[src/rtl/branch_resolution_controller.sv]
`default_nettype none
// ============================================================================
// Module   : branch_resolution_controller
// Brief    : In-order predicted-branch tracker; trains the predictor and
//            sequences flush/redirect on a mispredict.
// Revision : 1.0
// ============================================================================
module branch_resolution_controller #(
  parameter int DEPTH        = 4,
  parameter int PC_W         = 32,
  parameter int FLUSH_CYCLES = 2,
  parameter int CNT_W        = 16
) (
  input  logic                   clk,
  input  logic                   reset,
  input  logic                   i_alloc_valid,
  input  logic                   i_alloc_predict,
  input  logic [PC_W-1:0]        i_alloc_target,
  input  logic [PC_W-1:0]        i_alloc_fallthrough,
  output logic                   o_alloc_ready,
  input  logic                   i_resolve_valid,
  input  logic                   i_resolve_taken,
  output logic                   o_pred_update_valid,
  output logic                   o_pred_update_taken,
  output logic                   o_flush,
  output logic                   o_redirect_valid,
  output logic [PC_W-1:0]        o_redirect_pc,
  output logic [$clog2(DEPTH):0] o_occupancy,
  output logic                   o_resolve_error,
  output logic [CNT_W-1:0]       o_branch_count,
  output logic [CNT_W-1:0]       o_mispredict_count
);

  localparam int AW  = $clog2(DEPTH);
  localparam int OW  = AW + 1;
  localparam int FCW = $clog2(FLUSH_CYCLES + 1);

  localparam logic [OW-1:0]  c_DEPTH       = OW'(DEPTH);
  localparam logic [FCW-1:0] c_FLUSH_LOAD  = FCW'(FLUSH_CYCLES);
  localparam logic [FCW-1:0] c_FLUSH_LAST  = FCW'(1);

  typedef enum logic [0:0] {
    RUN   = 1'b0,
    FLUSH = 1'b1
  } state_t;

  state_t          r_state;
  state_t          w_state_nxt;
  logic [FCW-1:0]  r_flush_cnt;
  logic [FCW-1:0]  w_flush_cnt_nxt;

  logic            r_mem_pred [DEPTH];
  logic [PC_W-1:0] r_mem_tgt  [DEPTH];
  logic [PC_W-1:0] r_mem_ft   [DEPTH];

  logic [AW-1:0]   r_wr_ptr;
  logic [AW-1:0]   r_rd_ptr;
  logic [OW-1:0]   r_occ;

  logic            r_upd_valid;
  logic            r_upd_taken;
  logic            r_redirect_valid;
  logic [PC_W-1:0] r_redirect_pc;
  logic            r_resolve_error;
  logic [CNT_W-1:0] r_branch_cnt;
  logic [CNT_W-1:0] r_mispred_cnt;

  logic            w_alloc_ready;
  logic            w_pop;
  logic            w_mispredict;
  logic            w_push;
  logic            w_err;
  logic            w_head_pred;
  logic [PC_W-1:0] w_head_tgt;
  logic [PC_W-1:0] w_head_ft;

  assign w_head_pred = r_mem_pred[r_rd_ptr];
  assign w_head_tgt  = r_mem_tgt[r_rd_ptr];
  assign w_head_ft   = r_mem_ft[r_rd_ptr];

  // Readiness looks only at registered state: a same-cycle pop never frees a full queue.
  assign w_alloc_ready = (r_state == RUN) && (r_occ < c_DEPTH);
  assign w_pop         = i_resolve_valid && (r_state == RUN) && (r_occ != '0);
  assign w_mispredict  = w_pop && (w_head_pred != i_resolve_taken);
  assign w_push        = i_alloc_valid && w_alloc_ready && !w_mispredict;
  assign w_err         = i_resolve_valid && (r_state == RUN) && (r_occ == '0);

  always_ff @(posedge clk or posedge reset) begin
    if (reset) begin
      r_state     <= RUN;
      r_flush_cnt <= '0;
    end else begin
      r_state     <= w_state_nxt;
      r_flush_cnt <= w_flush_cnt_nxt;
    end
  end

  always_comb begin
    w_state_nxt     = r_state;
    w_flush_cnt_nxt = r_flush_cnt;
    case (r_state)
      RUN: begin
        if (w_mispredict) begin
          w_state_nxt     = FLUSH;
          w_flush_cnt_nxt = c_FLUSH_LOAD;
        end
      end
      FLUSH: begin
        if (r_flush_cnt == c_FLUSH_LAST) begin
          w_state_nxt     = RUN;
          w_flush_cnt_nxt = '0;
        end else begin
          w_flush_cnt_nxt = r_flush_cnt - 1'b1;
        end
      end
      default: begin
        w_state_nxt     = RUN;
        w_flush_cnt_nxt = '0;
      end
    endcase
  end

  always_ff @(posedge clk) begin
    if (w_push) begin
      r_mem_pred[r_wr_ptr] <= i_alloc_predict;
      r_mem_tgt[r_wr_ptr]  <= i_alloc_target;
      r_mem_ft[r_wr_ptr]   <= i_alloc_fallthrough;
    end
  end

  // A mispredict empties the queue by snapping the read pointer onto the write pointer.
  always_ff @(posedge clk or posedge reset) begin
    if (reset) begin
      r_wr_ptr <= '0;
      r_rd_ptr <= '0;
      r_occ    <= '0;
    end else if (w_mispredict) begin
      r_rd_ptr <= r_wr_ptr;
      r_occ    <= '0;
    end else begin
      if (w_push) begin
        r_wr_ptr <= r_wr_ptr + 1'b1;
      end
      if (w_pop) begin
        r_rd_ptr <= r_rd_ptr + 1'b1;
      end
      case ({w_push, w_pop})
        2'b10:   r_occ <= r_occ + 1'b1;
        2'b01:   r_occ <= r_occ - 1'b1;
        default: r_occ <= r_occ;
      endcase
    end
  end

  always_ff @(posedge clk or posedge reset) begin
    if (reset) begin
      r_upd_valid      <= 1'b0;
      r_upd_taken      <= 1'b0;
      r_redirect_valid <= 1'b0;
      r_redirect_pc    <= '0;
      r_resolve_error  <= 1'b0;
      r_branch_cnt     <= '0;
      r_mispred_cnt    <= '0;
    end else begin
      r_upd_valid      <= w_pop;
      r_upd_taken      <= w_pop && i_resolve_taken;
      r_redirect_valid <= w_mispredict;
      r_resolve_error  <= w_err;
      if (w_mispredict) begin
        r_redirect_pc <= i_resolve_taken ? w_head_tgt : w_head_ft;
      end
      if (w_pop && (r_branch_cnt != '1)) begin
        r_branch_cnt <= r_branch_cnt + 1'b1;
      end
      if (w_mispredict && (r_mispred_cnt != '1)) begin
        r_mispred_cnt <= r_mispred_cnt + 1'b1;
      end
    end
  end

  assign o_alloc_ready       = w_alloc_ready;
  assign o_pred_update_valid = r_upd_valid;
  assign o_pred_update_taken = r_upd_taken;
  assign o_flush             = (r_state == FLUSH);
  assign o_redirect_valid    = r_redirect_valid;
  assign o_redirect_pc       = r_redirect_pc;
  assign o_occupancy         = r_occ;
  assign o_resolve_error     = r_resolve_error;
  assign o_branch_count      = r_branch_cnt;
  assign o_mispredict_count  = r_mispred_cnt;

endmodule
`default_nettype wire

[config.mk]
export PLATFORM = asap7
export DESIGN_NAME = branch_resolution_controller
export DESIGN_NICKNAME = d
export VERILOG_FILES = /design/src/rtl/branch_resolution_controller.sv
export SDC_FILE = /design/constraint.sdc
export NUM_CORES = 1
export LEC_CHECK = 0
export ABC_CLOCK_PERIOD_IN_PS = 700
export BUFFER_PORTS_ARGS = -buffer_cell BUFx2_ASAP7_75t_R
export CAP_MARGIN = 10
export CORE_MARGIN = 3
export CORE_UTILIZATION = 35
export CORNER = TC
export DETAILED_ROUTE_END_ITERATION = 6
export GPL_TIMING_DRIVEN = 0
export SETUP_SLACK_MARGIN = 40.0
export SLEW_MARGIN = 25
export SYNTH_ARGS = -nofsm -noshare
export SYNTH_HDL_FRONTEND = slang
export SYNTH_SLANG_ARGS = --single-unit
[constraint.sdc]
# times in ps, capacitances in fF
create_clock -name clk -period 700 [get_ports clk]
set_input_delay 70 -clock clk [delete_from_list [all_inputs] [get_ports clk]]
set_output_delay 70 -clock clk [all_outputs]
set_load 1 [all_outputs]
==> impl_results.rst, run 1 <==
.. list-table::
   :header-rows: 1

   * - Metric
     - Value
   * - Longest individual stage delay on the worst path
     - about 60 ps
   * - Hold violation count in the final report
     - 0
   * - Count of unique library cells instantiated by Yosys
     - 35
   * - Total wire length
     - approximately 6.7 mm
   * - Routed length on M3
     - between 3 and 4 mm
   * - Count of buffering cells on the critical path with inverters included
     - 4
   * - Type of the most critical hold path
     - in2reg
   * - #FFs+latches synth
     - between 300 and 400
   * - Initial DRC count
     - 360
   * - Power consumption
     - 0.00310 W
   * - Wire length of the first global-routing pass
     - between 9 and 10 mm
   * - Post-synthesis instance total
     - between 1500 and 2000
   * - Post-detailed-route wirelength per cell
     - between 2 and 3 um
   * - Sequential group share of total power
     - 0.398
   * - Count of cells along the worst hold path
     - 3
   * - Num CTS Buffers
     - 20
   * - Cell Pwr Density
     - 11500 mW/mm^2
   * - Via/cell ratio
     - ~7.7
   * - Switching power as a share of total power
     - 0.383
   * - Clock net sink count
     - 338
   * - Unrepaired setup endpoints after global routing
     - false
   * - Most frequent cells in the layout
     - NAND2x1 (329), DFFHQNx1 (260), BUFx2 (258), INVx1 (211), OAI22x1 (195)
   * - Clk Tree Root Cell
     - BUFx8
   * - Highest routing layer actually used
     - M5
   * - Final-layout setup total negative slack
     - 0 ps
   * - Number of buffers on the longest clock path
     - 3
   * - Crit Path Category
     - reg2reg
   * - Pint
     - 0.00191 W
   * - Commonest non-fill, non-tap cell in the layout
     - NAND2x1
   * - Fill count
     - 3251
   * - Hold path endpoint
     - r_mem_ft[2][20]
   * - Avg Synthesized Cell Area
     - between 0.1 and 0.15 um^2
   * - Synthesized area
     - 238 um^2
   * - Req. time, crit path
     - ~780 ps
   * - Total setup buffers inserted after CTS
     - 0
   * - Period utilisation layout
     - 0.676
   * - Detailed-route via count
     - 17225
   * - DRT antenna net count
     - 0
   * - Layout cell share with drive strength beyond 1
     - 0.271
   * - Signal arrival time at the worst endpoint
     - approximately 560 ps
   * - Post-route minimum period
     - between 400 and 500 ps
   * - Overall fraction of global-route tracks in use
     - 0.0746
   * - Final setup skew
     - 10.1 ps
   * - Total overflow reported by the global router
     - 0
   * - Sort of element at the start of the critical path
     - flip-flop
   * - Number of nets in the final layout
     - between 2000 and 2500
   * - Post-DP HPWL
     - about 5.1 mm
   * - Starting density of the core
     - 0.357
   * - Detail Route M4 WL
     - ~730 um
   * - Area of the multi-input gates
     - about 110 um^2
   * - Ant. Diodes
     - 0
   * - Max capacitance violation total
     - 0
   * - Later-pin clock latency in the skew report
     - 93 ps
   * - Top achievable clock speed
     - 2110 MHz
   * - I/O pin total
     - 143
   * - Worst r2r path cells
     - 12
   * - Setup slack of the most critical reg-to-reg path
     - about 230 ps
   * - First-pass iteration count of the detailed router
     - 4
   * - Clk pin slew, worst setup/hold paths
     - approximately 21 ps
   * - Largest fanout on the critical path
     - 10
   * - Largest net degree at the start of global routing
     - 30
   * - Series of cell instances along the critical path
     - BUFx6f > AND2x2 > AO21x1 > OR3x1 > AO31x2 > BUFx6f > BUFx6f > BUFx2 > AO21x1 > FAx1 > AO33x2 > AO21x1
   * - Via count of the first global-routing pass
     - roughly 15000
   * - Routability congestion estimate
     - around 0.59
   * - Critical register-to-register path endpoint
     - o_occupancy[1]
   * - Residual DRC count
     - 0
   * - Status
     - complete, no violations
   * - Actual transition at the worst max-transition pin
     - 94.1 ps
   * - Sort of element at the end of the critical path
     - flip-flop
   * - IR Drop Worst-Case VDD
     - 3.75 mV
   * - Chip Height
     - roughly 32 um
   * - Chip Width
     - approximately 32 um
   * - Number of port buffers
     - 142
   * - Max-Slew Margin vs Limit
     - 0.706
   * - Startpoint of the most critical hold path
     - i_alloc_fallthrough[20]
   * - Number of H-tree levels
     - 1
   * - Area occupied by registers
     - ~110 um^2
   * - Synthesis warning total
     - 1
   * - Signed area change from the synthesized netlist to the final layout
     - 12.7%
   * - Family with the most delay on the worst path
     - compound AO/OA/AOI/OAI gates
   * - Area of the core region
     - 668 um^2
   * - Floorplan row count
     - 95
   * - Sequential element share of the synthesized area
     - 0.442
   * - Area of the die
     - 0.00103 mm^2
   * - Leakage component of the power
     - between 200 and 250 nW
   * - Proportion of power drawn by the clock network
     - 0.149
   * - Worst reg2reg startpoint
     - r_rd_ptr[0]
   * - Power spent charging and discharging nets
     - 0.00119 W
   * - M2 Routed Length
     - roughly 2.6 mm
   * - Max-slew violations
     - 0
   * - Relative contribution of combinational cells to total power
     - 0.453
   * - Final setup violation count
     - 0
   * - CP max-delay cell
     - DFFASRHQNx1
   * - Quantity of gates resized following cts
     - 0
   * - TritonCTS clock tree
     - built
==> sequential cells by signal, indices dropped and copies added (netlist names) <==
name	count
r_mem_ft	128
r_mem_tgt	128
o_redirect_pc	32
o_branch_count	16
o_mispredict_count	16
r_mem_pred	4
o_occupancy	3
r_flush_cnt	2
r_rd_ptr	2
r_wr_ptr	2
o_flush	1
o_pred_update_taken	1
o_pred_update_valid	1
o_redirect_valid	1
o_resolve_error	1
==> how the worst max path moves through the flow <==
stage / start / to / slack (ps) / cells past startpoint
floorplan: r_rd_ptr[0] / o_occupancy[1] / 281 / 12
global placement: i_resolve_taken / o_occupancy[2] / 237 / 13
detailed placement: i_resolve_taken / o_occupancy[2] / 235 / 13
CTS: r_rd_ptr[0] / o_occupancy[1] / 235 / 12
global route: r_rd_ptr[0] / o_occupancy[1] / 218 / 12
finish: r_rd_ptr[0] / o_occupancy[1] / 227 / 12
==> timing repair <==
item	4_1_cts	5_1_grt
hold endpoints to repair	27	0
setup endpoints to repair	0	0
hold buffers	2	0
==> per-layer routing <==
layer	GRT usage	vias up
M3	0.146	971
M6	0	0
M7	0	-
M4	0.0265	108
M2	0.174	9822
M1	-	6324
M5	0.0160	0
==> tightest hold or removal path, cell delays in order <==
cell	delay, ps
BUFx2	20
NAND2x1	15
OAI22x1	10
==> stage by stage <==
stage / instance area [um^2] / utilization / instances / setup WS [ps] / hold WS (ps)
finish: 269 / 0.402 / 2246 / 227 / 6.77
global route: 269 / 0.402 / 2246 / 218 / 4.83
floorplan: 242 / - / 1826 / 281 / 49.5
detailed placement: 260 / 0.389 / 2208 / 235 / 51.8
global placement: 259 / 0.388 / 2206 / 237 / 50.8
CTS: 269 / 0.402 / 2246 / 235 / 4.48
==> kinds of logic after synthesis <==
logic type / Yosys count / synth area share
AO/OA/AOI/OAI: 488 / 0.248
XOR/XNOR: 25 / 0.0173
flip-flops: 338 / 0.442
AND/OR/NAND/NOR: 535 / 0.200
buffers and inverters: 361 / 0.0910
other: 1 / 0.000184
adder cells (fa/ha/maj): 1 / 0.000857
==> Yosys cell counts, drive strengths merged <==
library cell / count / area share
AO32: 1 / 0.00049
AO31: 1 / 0.00098
AO22: 1 / 0.00055
AND3: 75 / 0.029
AO33: 1 / 0.00061
AOI22: 1 / 0.00061
XNOR2: 25 / 0.017
DFFASRHQN: 78 / 0.12
OAI22: 195 / 0.12
OA21: 36 / 0.015
OR4: 17 / 0.0073
OR3: 81 / 0.030
OAI21: 8 / 0.0039
NAND3: 1 / 0.00067
TIEHI: 1 / 0.00018
NAND2: 331 / 0.12
DFFHQN: 260 / 0.32
FA: 1 / 0.00086
NOR3: 1 / 0.00067
OR2: 6 / 0.0022
NOR2: 5 / 0.0018
AO211: 1 / 0.00098
OR5: 4 / 0.0020
AO21: 109 / 0.040
BUF: 149 / 0.052
AND2: 14 / 0.0051
AOI21: 3 / 0.0015
INV: 212 / 0.039
OA211: 131 / 0.064
==> power groups by stage <==
stage          combinational [W]  clock [W]  sequential (W)
2_1_floorplan            0.00113          0         0.00124
3_3_place_gp             0.00139          0         0.00125
3_5_place_dp             0.00140          0         0.00126
4_1_cts                  0.00141   0.000466         0.00123
5_1_grt                  0.00147   0.000482         0.00125
6_report                 0.00141   0.000462         0.00123
==> final cells by class <==
| class | instances | area share |
|---|---|---|
| Tie cell | 78 | 0.0127 |
| Sequential cell | 338 | 0.392 |
| Multi-Input combinational cell | 1049 | 0.414 |
| Buffer | 149 | 0.0463 |
| Clock buffer | 27 | 0.0296 |
| Timing Repair Buffer | 146 | 0.0415 |
| Clock inverter | 9 | 0.00282 |
| Tap cell | 238 | 0.0258 |
| Inverter | 212 | 0.0346 |
Note: power is estimated with default switching activity, not from simulation.
==> run 2: changes to the inputs <==
- ABC_AREA: default -> 1
- ABC_CLOCK_PERIOD_IN_PS: 700 -> 500
- clock period: 700 -> 500 ps (I/O delays scaled with it)
==> run 2 against run 1 <==
Flip-flop and latch count unchanged; maximum frequency rose by 21%; clock skew shrank 0.80 ps; sequential power is 37% higher; register-to-register slack got worse by 120 ps; worst setup slack lost 120 ps; global-route usage down 0.73 points; wire length decreased by 18%; first-iteration DRC count decreased by 28%; combinational power grew 5%.
==> impl_results.rst, run 2 <==
.. list-table::
   :header-rows: 1

   * - Metric
     - Value
   * - Status
     - complete, no violations
   * - Post-DP HPWL
     - 4.14 mm (-19%)
   * - Number of H-tree levels
     - 1 (unchanged)
   * - Max capacitance violation total
     - 0 (unchanged)
   * - Largest net degree at the start of global routing
     - 31 (+3.3%)
   * - Count leader, synth
     - NOR2x1
   * - Sort of element at the end of the critical path
     - flip-flop
   * - Unrepaired setup endpoints after global routing
     - false
   * - Routability congestion estimate
     - 0.577 (-2.6%)
   * - Largest fanout on the critical path
     - 10 (unchanged)
   * - Signal arrival time at the worst endpoint
     - 461 ps (-95 ps)
   * - Sequential element share of the synthesized area
     - 0.485 (+0.0424)
   * - Residual DRC count
     - 0 (unchanged)
   * - Starting density of the core
     - 0.356 (-0.00140)
   * - Number of port buffers
     - 141 (-0.70%)
   * - IR Drop Worst-Case VDD
     - 3.61 mV (-3.8%)
   * - Synthesized area
     - 217 um^2 (-8.7%)
   * - Signed area change from the synthesized netlist to the final layout
     - 16.5%
   * - I/O pin total
     - 143 (unchanged)
   * - Post-synthesis instance total
     - 1490 (-15%)
   * - Wire length of the first global-routing pass
     - 8.17 mm (-15%)
   * - Total setup buffers inserted after CTS
     - 0 (unchanged)
   * - Req. time, crit path
     - 571 ps (-212 ps)
   * - Avg Synthesized Cell Area
     - 0.146 um^2 (+7.1%)
   * - Post-synthesis compound-gate area fraction
     - 0.251 (+0.00282)
   * - Commonest register cell after synthesis
     - DFFHQNx1
   * - Synth top area cells
     - DFFHQNx1 (35%), DFFASRHQNx1 (14%), NOR2x1 (12%)
   * - Post-route insts no fill
     - 2040 (-9.2%)
   * - Fill count
     - 2966 (-8.8%)
   * - Number of nets in the final layout
     - 1916 (-7.2%)
   * - Clk Tree Root Cell
     - BUFx8
   * - Via/cell ratio
     - 7.25 (-5.5%)
   * - Simple-gate share of the synthesized area
     - 0.188 (-0.0121)
   * - Count of unique library cells instantiated by Yosys
     - 31 (-11%)
   * - Synthesized-area fraction occupied by adder cells
     - 0.000939 (+0.0000821)
   * - First-pass iteration count of the detailed router
     - 4 (unchanged)
   * - XOR/XNOR Fraction of Synth Area
     - 0.0140 (-0.00324)
   * - #FFs+latches synth
     - 338 (unchanged)
   * - Number of buffers on the longest clock path
     - 3 (unchanged)
   * - Ant. Diodes
     - 0 (unchanged)
   * - Final-layout setup total negative slack
     - 0 ps (unchanged)
   * - Most area-hungry cell type in the Yosys netlist
     - DFFHQNx1
   * - Area of the core region
     - 612 um^2 (-8.4%)
   * - Num CTS Buffers
     - 19 (-5.0%)
   * - Post-detailed-route wirelength per cell
     - 2.70 um (-9.7%)
   * - Top post-synthesis cells by count
     - NOR2x1 (294), DFFHQNx1 (260), AO21x1 (174)
   * - M3 Resource Use GR
     - 0.132 (-0.0135)
   * - Final setup skew
     - 9.33 ps (-0.801 ps)
   * - Crit Path Category
     - reg2reg
   * - Overall fraction of global-route tracks in use
     - 0.0673 (-0.00725)
   * - Total overflow reported by the global router
     - 0 (unchanged)
   * - Sort of element at the start of the critical path
     - flip-flop
   * - Area occupied by registers
     - 105 um^2 (unchanged)
   * - Detailed-route via count
     - 14781 (-14%)
   * - Top-area cell type share of the netlist area
     - 0.349 (+0.0305)
   * - Final setup violation count
     - 0 (unchanged)
   * - Commonest non-fill, non-tap cell in the layout
     - BUFx2
   * - Dominant combinational cell family by area after synthesis
     - compound AO/OA/AOI/OAI gates
   * - Post-route minimum period
     - 390 ps (-83.0 ps)
   * - Clock net sink count
     - 338 (unchanged)
   * - DRT antenna net count
     - 0 (unchanged)
   * - Chip Width
     - 30.9 um (-3.6%)
   * - Later-pin clock latency in the skew report
     - 92 ps (about the same)
   * - Fraction of registers with async set/reset
     - 0.231 (unchanged)
   * - Top achievable clock speed
     - 2560 MHz (+21%)
   * - TritonCTS clock tree
     - built
   * - Max-slew violations
     - 0 (unchanged)
   * - GR Layer Usage M4
     - 0.0184 (-0.00815)
   * - Layout cell share with drive strength beyond 1
     - 0.251 (-0.0201)
   * - Most frequent cells in the layout
     - BUFx2 (317), NOR2x1 (294), DFFHQNx1 (260), AO21x1 (174), AOI21x1 (141)
   * - Area of the multi-input gates
     - 98.8 um^2 (-11%)
   * - Global-route track usage on M2
     - 0.163 (-0.0111)
   * - Clk pin slew, worst setup/hold paths
     - 19 ps (-2 ps)
   * - Max-Slew Margin vs Limit
     - 0.526 (-0.180)
   * - Period utilisation layout
     - 0.780 (+0.104)
   * - Chip Height
     - 30.9 um (-3.6%)
   * - Most congested layer reported by global routing
     - M2
   * - Total wire length
     - 5.51 mm (-18%)
   * - Cell Pwr Density
     - 14900 mW/mm^2 (+29%)
   * - Initial DRC count
     - 261 (-28%)
   * - Leakage component of the power
     - 197 nW (-7.2%)
   * - Synthesis warning total
     - 1 (unchanged)
   * - Final core area utilization
     - 0.414 (+0.0121)
   * - Count of placed standard cells including taps
     - 1892 (-14%)
   * - Hold violation count in the final report
     - 0 (unchanged)
   * - Actual transition at the worst max-transition pin
     - 152 ps (+57.7 ps)
   * - Type of the most critical hold path
     - in2reg
   * - Via count of the first global-routing pass
     - 13560 (-10%)
   * - Area of the die
     - 956 um^2 (-7.1%)
   * - Floorplan row count
     - 91 (-4.2%)
run 2: changes by cell type after synthesis, moves of 47 or more:
cell,previous run,this run
OA211x2,131,0
AO22x1,1,95
INVx1,212,89
OR3x1,81,34
AO21x1,109,174
AOI21x1,3,141
OAI22x1,195,1
NOR2x1,5,294
AND3x1,73,9
BUFx2,112,61
NAND2x1,329,41
run 2: cell type report:
type	count	share of cell area
sequential	338	0.416
multi-input combinational	957	0.390
timing repair buffer	257	0.0759
buffer	101	0.0361
clock buffer	27	0.0292
tap	182	0.0209
inverter	93	0.0165
tie	78	0.0135
clock inverter	7	0.00242
run 2: repair_timing:
item | 4_1_cts | 5_1_grt
endpoints found under the hold margin | 281 | 2
resized for setup | 0 | 0
hold buffers | 113 | 1
run 2: path summary, 6_finish.rpt:
path	cells past startpoint	end	startpoint	slack [ps]
max	10	o_mispredict_count[10]	o_occupancy[2]	110
min	4	r_mem_ft[3][8]	i_alloc_fallthrough[8]	1
max reg2reg	10	o_mispredict_count[10]	o_occupancy[2]	110
min reg2reg	1	r_mem_tgt[1][23]	r_mem_tgt[1][23]	51
max in group asynchronous	6	o_redirect_pc[25]	reset	382
min in group asynchronous	4	o_branch_count[14]	reset	3
run 2: layer usage:
metal | share of wire | wire, um
M5 | 0.027 | 147
M4 | 0.087 | 479
M2 | 0.42 | 2300
M6 | 0 | 0
M3 | 0.47 | 2580
M7 | 0 | 0
run 2: kinds of logic (layout without fill, tap and decap cells):
family / count (synthesis) / after routing
other cells: 1 / 78
xor+xnor: 19 / 19
fa+ha+maj: 1 / 1
simple gates: 446 / 446
compound gates: 491 / 491
buf+inv: 194 / 485
flops: 338 / 338
run 2: critical path, stage by stage, from the launching register on:
cell and delay (ps):
DFFASRHQNx1 76, INVx2 22, OR3x1 31, AND3x1 23
BUFx3 34, NAND2x1 51, INVx2 37, OAI21x1 23
BUFx3 39, NAND2x1 15, NAND2x1 15
run 2: power breakdown:
part           switching (W)  internal [W]  total (W)
Sequential          0.000234       0.00144    0.00168
Combinational       0.000752      0.000732    0.00148
Clock               0.000286      0.000318   0.000604
run 2: per-stage QoR:
step / hold WS, ps / setup slack, ps / instance area, um^2 / power (W)
2_1_floorplan: 49.8 / 158 / 221 / 0.00287
3_3_place_gp: 50.8 / 108 / 236 / 0.00317
3_5_place_dp: 51.5 / 106 / 237 / 0.00319
4_1_cts: 0.183 / 107 / 253 / 0.00379
5_1_grt: 0.478 / 87.2 / 253 / 0.00390
6_report: 1.27 / 110 / 253 / 0.00377
==> run 3: changes to the inputs <==
- ABC_CLOCK_PERIOD_IN_PS: 500 -> 340
- clock period: 500 -> 340 ps (I/O delays scaled with it)
==> run 3 against run 2 <==
The run now ends with setup timing unresolved; combinational power up 90%; total power is 65% higher; flip-flop and latch count stayed put; maximum frequency grew 11%; sequential power increased by 51%; via count increased by 6.5%; clock power rose by 44%; cell count increased by 7.2%; critical path depth up 3; largest cell class is now multi-input combinational cells; critical endpoint is now r_mem_ft[1][18].
==> impl_results.rst, run 3 (synthesized netlist as in run 2, its figures left out) <==
.. list-table::
   :header-rows: 1

   * - Metric
     - Value
   * - Critical path launch point
     - r_rd_ptr[1]
   * - Chip Height
     - 30.9 um (unchanged)
   * - Post-route minimum period
     - 352 ps (-37.5 ps)
   * - Overall fraction of global-route tracks in use
     - 0.0695 (+0.00217)
   * - Leakage component of the power
     - 273 nW (+38%)
   * - Proportion of power drawn by the clock network
     - 0.139 (-0.021)
   * - Power spent charging and discharging nets
     - 0.00212 W (+67%)
   * - Max-slew violations
     - 0 (unchanged)
   * - I/O pin total
     - 143 (unchanged)
   * - Global-route track usage on M2
     - 0.166 (+0.00254)
   * - Largest fanout on the critical path
     - 7 (-3)
   * - Switching power as a share of total power
     - 0.341 (+0.00357)
   * - Final setup violation count
     - 203 (+203)
   * - Sort of element at the end of the critical path
     - flip-flop
   * - Pint
     - 0.00409 W (+64%)
   * - Hold slack
     - 0.771 ps (-0.501 ps)
   * - Max-Slew Margin vs Limit
     - 0.657 (+0.131)
   * - Via count of the first global-routing pass
     - 14006 (+3.3%)
   * - Type of the most critical hold path
     - in2reg
   * - Post-route insts no fill
     - 2186 (+7.2%)
   * - M3 Resource Use GR
     - 0.136 (+0.00401)
   * - Initial DRC count
     - 308 (+18%)
   * - CP max-delay cell
     - DFFASRHQNx1
   * - Total wire length
     - 6.00 mm (+9.0%)
   * - Count of cells along the worst hold path
     - 5 (+1)
   * - Setup slack of the most critical reg-to-reg path
     - -12 ps (-122 ps)
   * - Worst r2r path cells
     - 13 (+3)
   * - IR Drop Worst-Case VDD
     - 6.16 mV (+71%)
   * - Later-pin clock latency in the skew report
     - 93 ps (about the same)
   * - Starting density of the core
     - 0.356 (unchanged)
   * - Top achievable clock speed
     - 2840 MHz (+11%)
   * - Chip Width
     - 30.9 um (unchanged)
   * - Final setup skew
     - 9.84 ps (+0.510 ps)
   * - Max capacitance violation total
     - 0 (unchanged)
   * - Critical path depth
     - 13 (+3)
   * - Via/cell ratio
     - 7.20 (-0.57%)
   * - Status
     - complete, but fails checks
   * - Unrepaired setup endpoints after global routing
     - true
   * - Total overflow reported by the global router
     - 0 (unchanged)
   * - Signal arrival time at the worst endpoint
     - 426 ps (-35 ps)
   * - Fill count
     - 2918 (-1.6%)
   * - Number of buffers on the longest clock path
     - 3 (unchanged)
   * - Critical Path Sink
     - r_mem_ft[1][18]
   * - Relative contribution of combinational cells to total power
     - 0.452 (+0.058)
   * - Clk pin slew, worst setup/hold paths
     - 20 ps (about the same)
   * - Sequential group share of total power
     - 0.409 (-0.037)
   * - Most frequent cells in the layout
     - BUFx2 (328), DFFHQNx1 (260), AO21x1 (174), NOR2x2 (159), AOI21x1 (141)
   * - Floorplan row count
     - 91 (unchanged)
   * - Num CTS Buffers
     - 19 (unchanged)
   * - Period utilisation layout
     - 1.04 (+0.257)
   * - Number of H-tree levels
     - 1 (unchanged)
   * - Series of cell instances along the critical path
     - BUFx6f > INVx6 > NOR2x2 > OAI21x1 > NAND2x1 > XOR2x2 > AOI21x1 > BUFx6f > NAND3x2 > BUFx12f > BUFx12f > NOR2x1 > AOI21x1
   * - Commonest non-fill, non-tap cell in the layout
     - BUFx2
   * - Actual transition at the worst max-transition pin
     - 110 ps (-42.0 ps)
   * - Critical register-to-register path endpoint
     - r_mem_ft[1][18]
   * - Number of nets in the final layout
     - 2062 (+7.6%)
   * - TritonCTS clock tree
     - built
   * - Violations in the final reports
     - setup timing
   * - Layout cell share with drive strength beyond 1
     - 0.396 (+0.145)
   * - Count of placed standard cells including taps
     - 1892 (unchanged)
   * - Area of the die
     - 956 um^2 (unchanged)
   * - Cell Pwr Density
     - 21300 mW/mm^2 (+44%)
   * - Detailed-route via count
     - 15749 (+6.5%)
   * - Clk Tree Root Cell
     - BUFx8
   * - Signed area change from the synthesized netlist to the final layout
     - 33.9%
   * - Wire length of the first global-routing pass
     - 8.42 mm (+3.0%)
   * - Longest individual stage delay on the worst path
     - 61 ps (-15 ps)
   * - Post-detailed-route wirelength per cell
     - 2.75 um (+1.8%)
   * - Ant. Diodes
     - 0 (unchanged)
   * - Sort of element at the start of the critical path
     - flip-flop
   * - Count of buffering cells on the critical path with inverters included
     - 5 (+1)
   * - Number of port buffers
     - 141 (unchanged)
   * - First-pass iteration count of the detailed router
     - 4 (unchanged)
   * - Area of the core region
     - 612 um^2 (unchanged)
   * - Worst path setup slack after routing
     - -12.5 ps (-122 ps)
   * - GR Layer Usage M4
     - 0.0209 (+0.00250)
   * - Post-DP HPWL
     - 4.15 mm (about the same)
   * - Largest net degree at the start of global routing
     - 32 (+3.2%)
   * - Req. time, crit path
     - 413 ps (-157 ps)
   * - Residual DRC count
     - 0 (unchanged)
   * - Routability congestion estimate
     - 0.561 (-2.9%)
   * - Family with the most delay on the worst path
     - buffers and inverters
   * - Most congested layer reported by global routing
     - M2
   * - DRT antenna net count
     - 0 (unchanged)
   * - Hold violation count in the final report
     - 0 (unchanged)
   * - Crit Path Category
     - reg2reg
   * - Worst reg2reg startpoint
     - r_rd_ptr[1]
   * - Clock net sink count
     - 338 (unchanged)
run 3: per-layer routing:
layer | vias to the layer above | wire [um] | part of all wire
M2 | 8990 | 2450 | 0.41
M6 | 0 | 0 | 0
M5 | 0 | 184 | 0.031
M3 | 730 | 2840 | 0.47
M1 | 5929 | - | -
M7 | - | 0 | 0
M4 | 100 | 537 | 0.089
run 3: how the worst min path moves through the flow:
| stage | startpoint | endpoint | slack [ps] |
|---|---|---|---|
| after floorplan | i_alloc_fallthrough[27] | r_mem_ft[1][27] | 38 |
| after global placement | r_mem_ft[1][16] | r_mem_ft[1][16] | 51 |
| after detailed placement | r_mem_ft[1][29] | r_mem_ft[1][29] | 51 |
| after CTS | i_alloc_target[7] | r_mem_tgt[3][7] | 0.04 |
| after global routing | i_alloc_fallthrough[18] | r_mem_ft[3][18] | 0.2 |
| final | i_alloc_target[11] | r_mem_tgt[3][11] | 0.8 |
run 3: what timing repair did:
action / 4_1_cts / 5_1_grt
gates cloned: 19 / 18
pin swaps: 12 / 27
hold buffers: 152 / 10
endpoints found under the hold margin: 290 / 10
gates resized for setup: 198 / 213
setup buffers: 16 / 45
endpoints found under the setup margin: 325 / 329
run 3: tightest hold or removal path: stages:
cell and delay, ps:
BUFx2 16, BUFx2 17, BUFx2 23, NOR2x2 11, AOI21x1 7
run 3: cell type report:
type	instances	area (um^2)	area share
plain buffers	101	17.3	0.0593
tie cells	78	3.41	0.0117
multi-input cells	957	110	0.377
repair buffers	403	37.9	0.130
clock buffers	27	7.10	0.0244
flip-flops and latches	338	105	0.362
clock inverters	7	0.569	0.00195
well taps	182	5.31	0.0182
inverters	93	4.34	0.0149
run 3: through the flow:
step / TNS, ps / utilization / area, um^2 / setup slack [ps] / power [W]
finish: -1074 / 0.476 / 291 / -12.5 / 0.00621
global route: -4132 / 0.476 / 291 / -25.0 / 0.00641
CTS: -568 / 0.448 / 274 / -7.91 / 0.00589
detailed placement: -6961 / 0.393 / 241 / -35.4 / 0.00476
global placement: -6672 / 0.392 / 240 / -34.3 / 0.00473
floorplan: 0 / - / 224 / 6.04 / 0.00430
run 3: power groups by stage:
stage	Clock, W	Combinational, W	Sequential, W
CTS	0.000872	0.00251	0.00251
global route	0.000905	0.00293	0.00257
detailed placement	0	0.00224	0.00253
global placement	0	0.00222	0.00252
floorplan	0	0.00181	0.00249
finish	0.000867	0.00281	0.00254
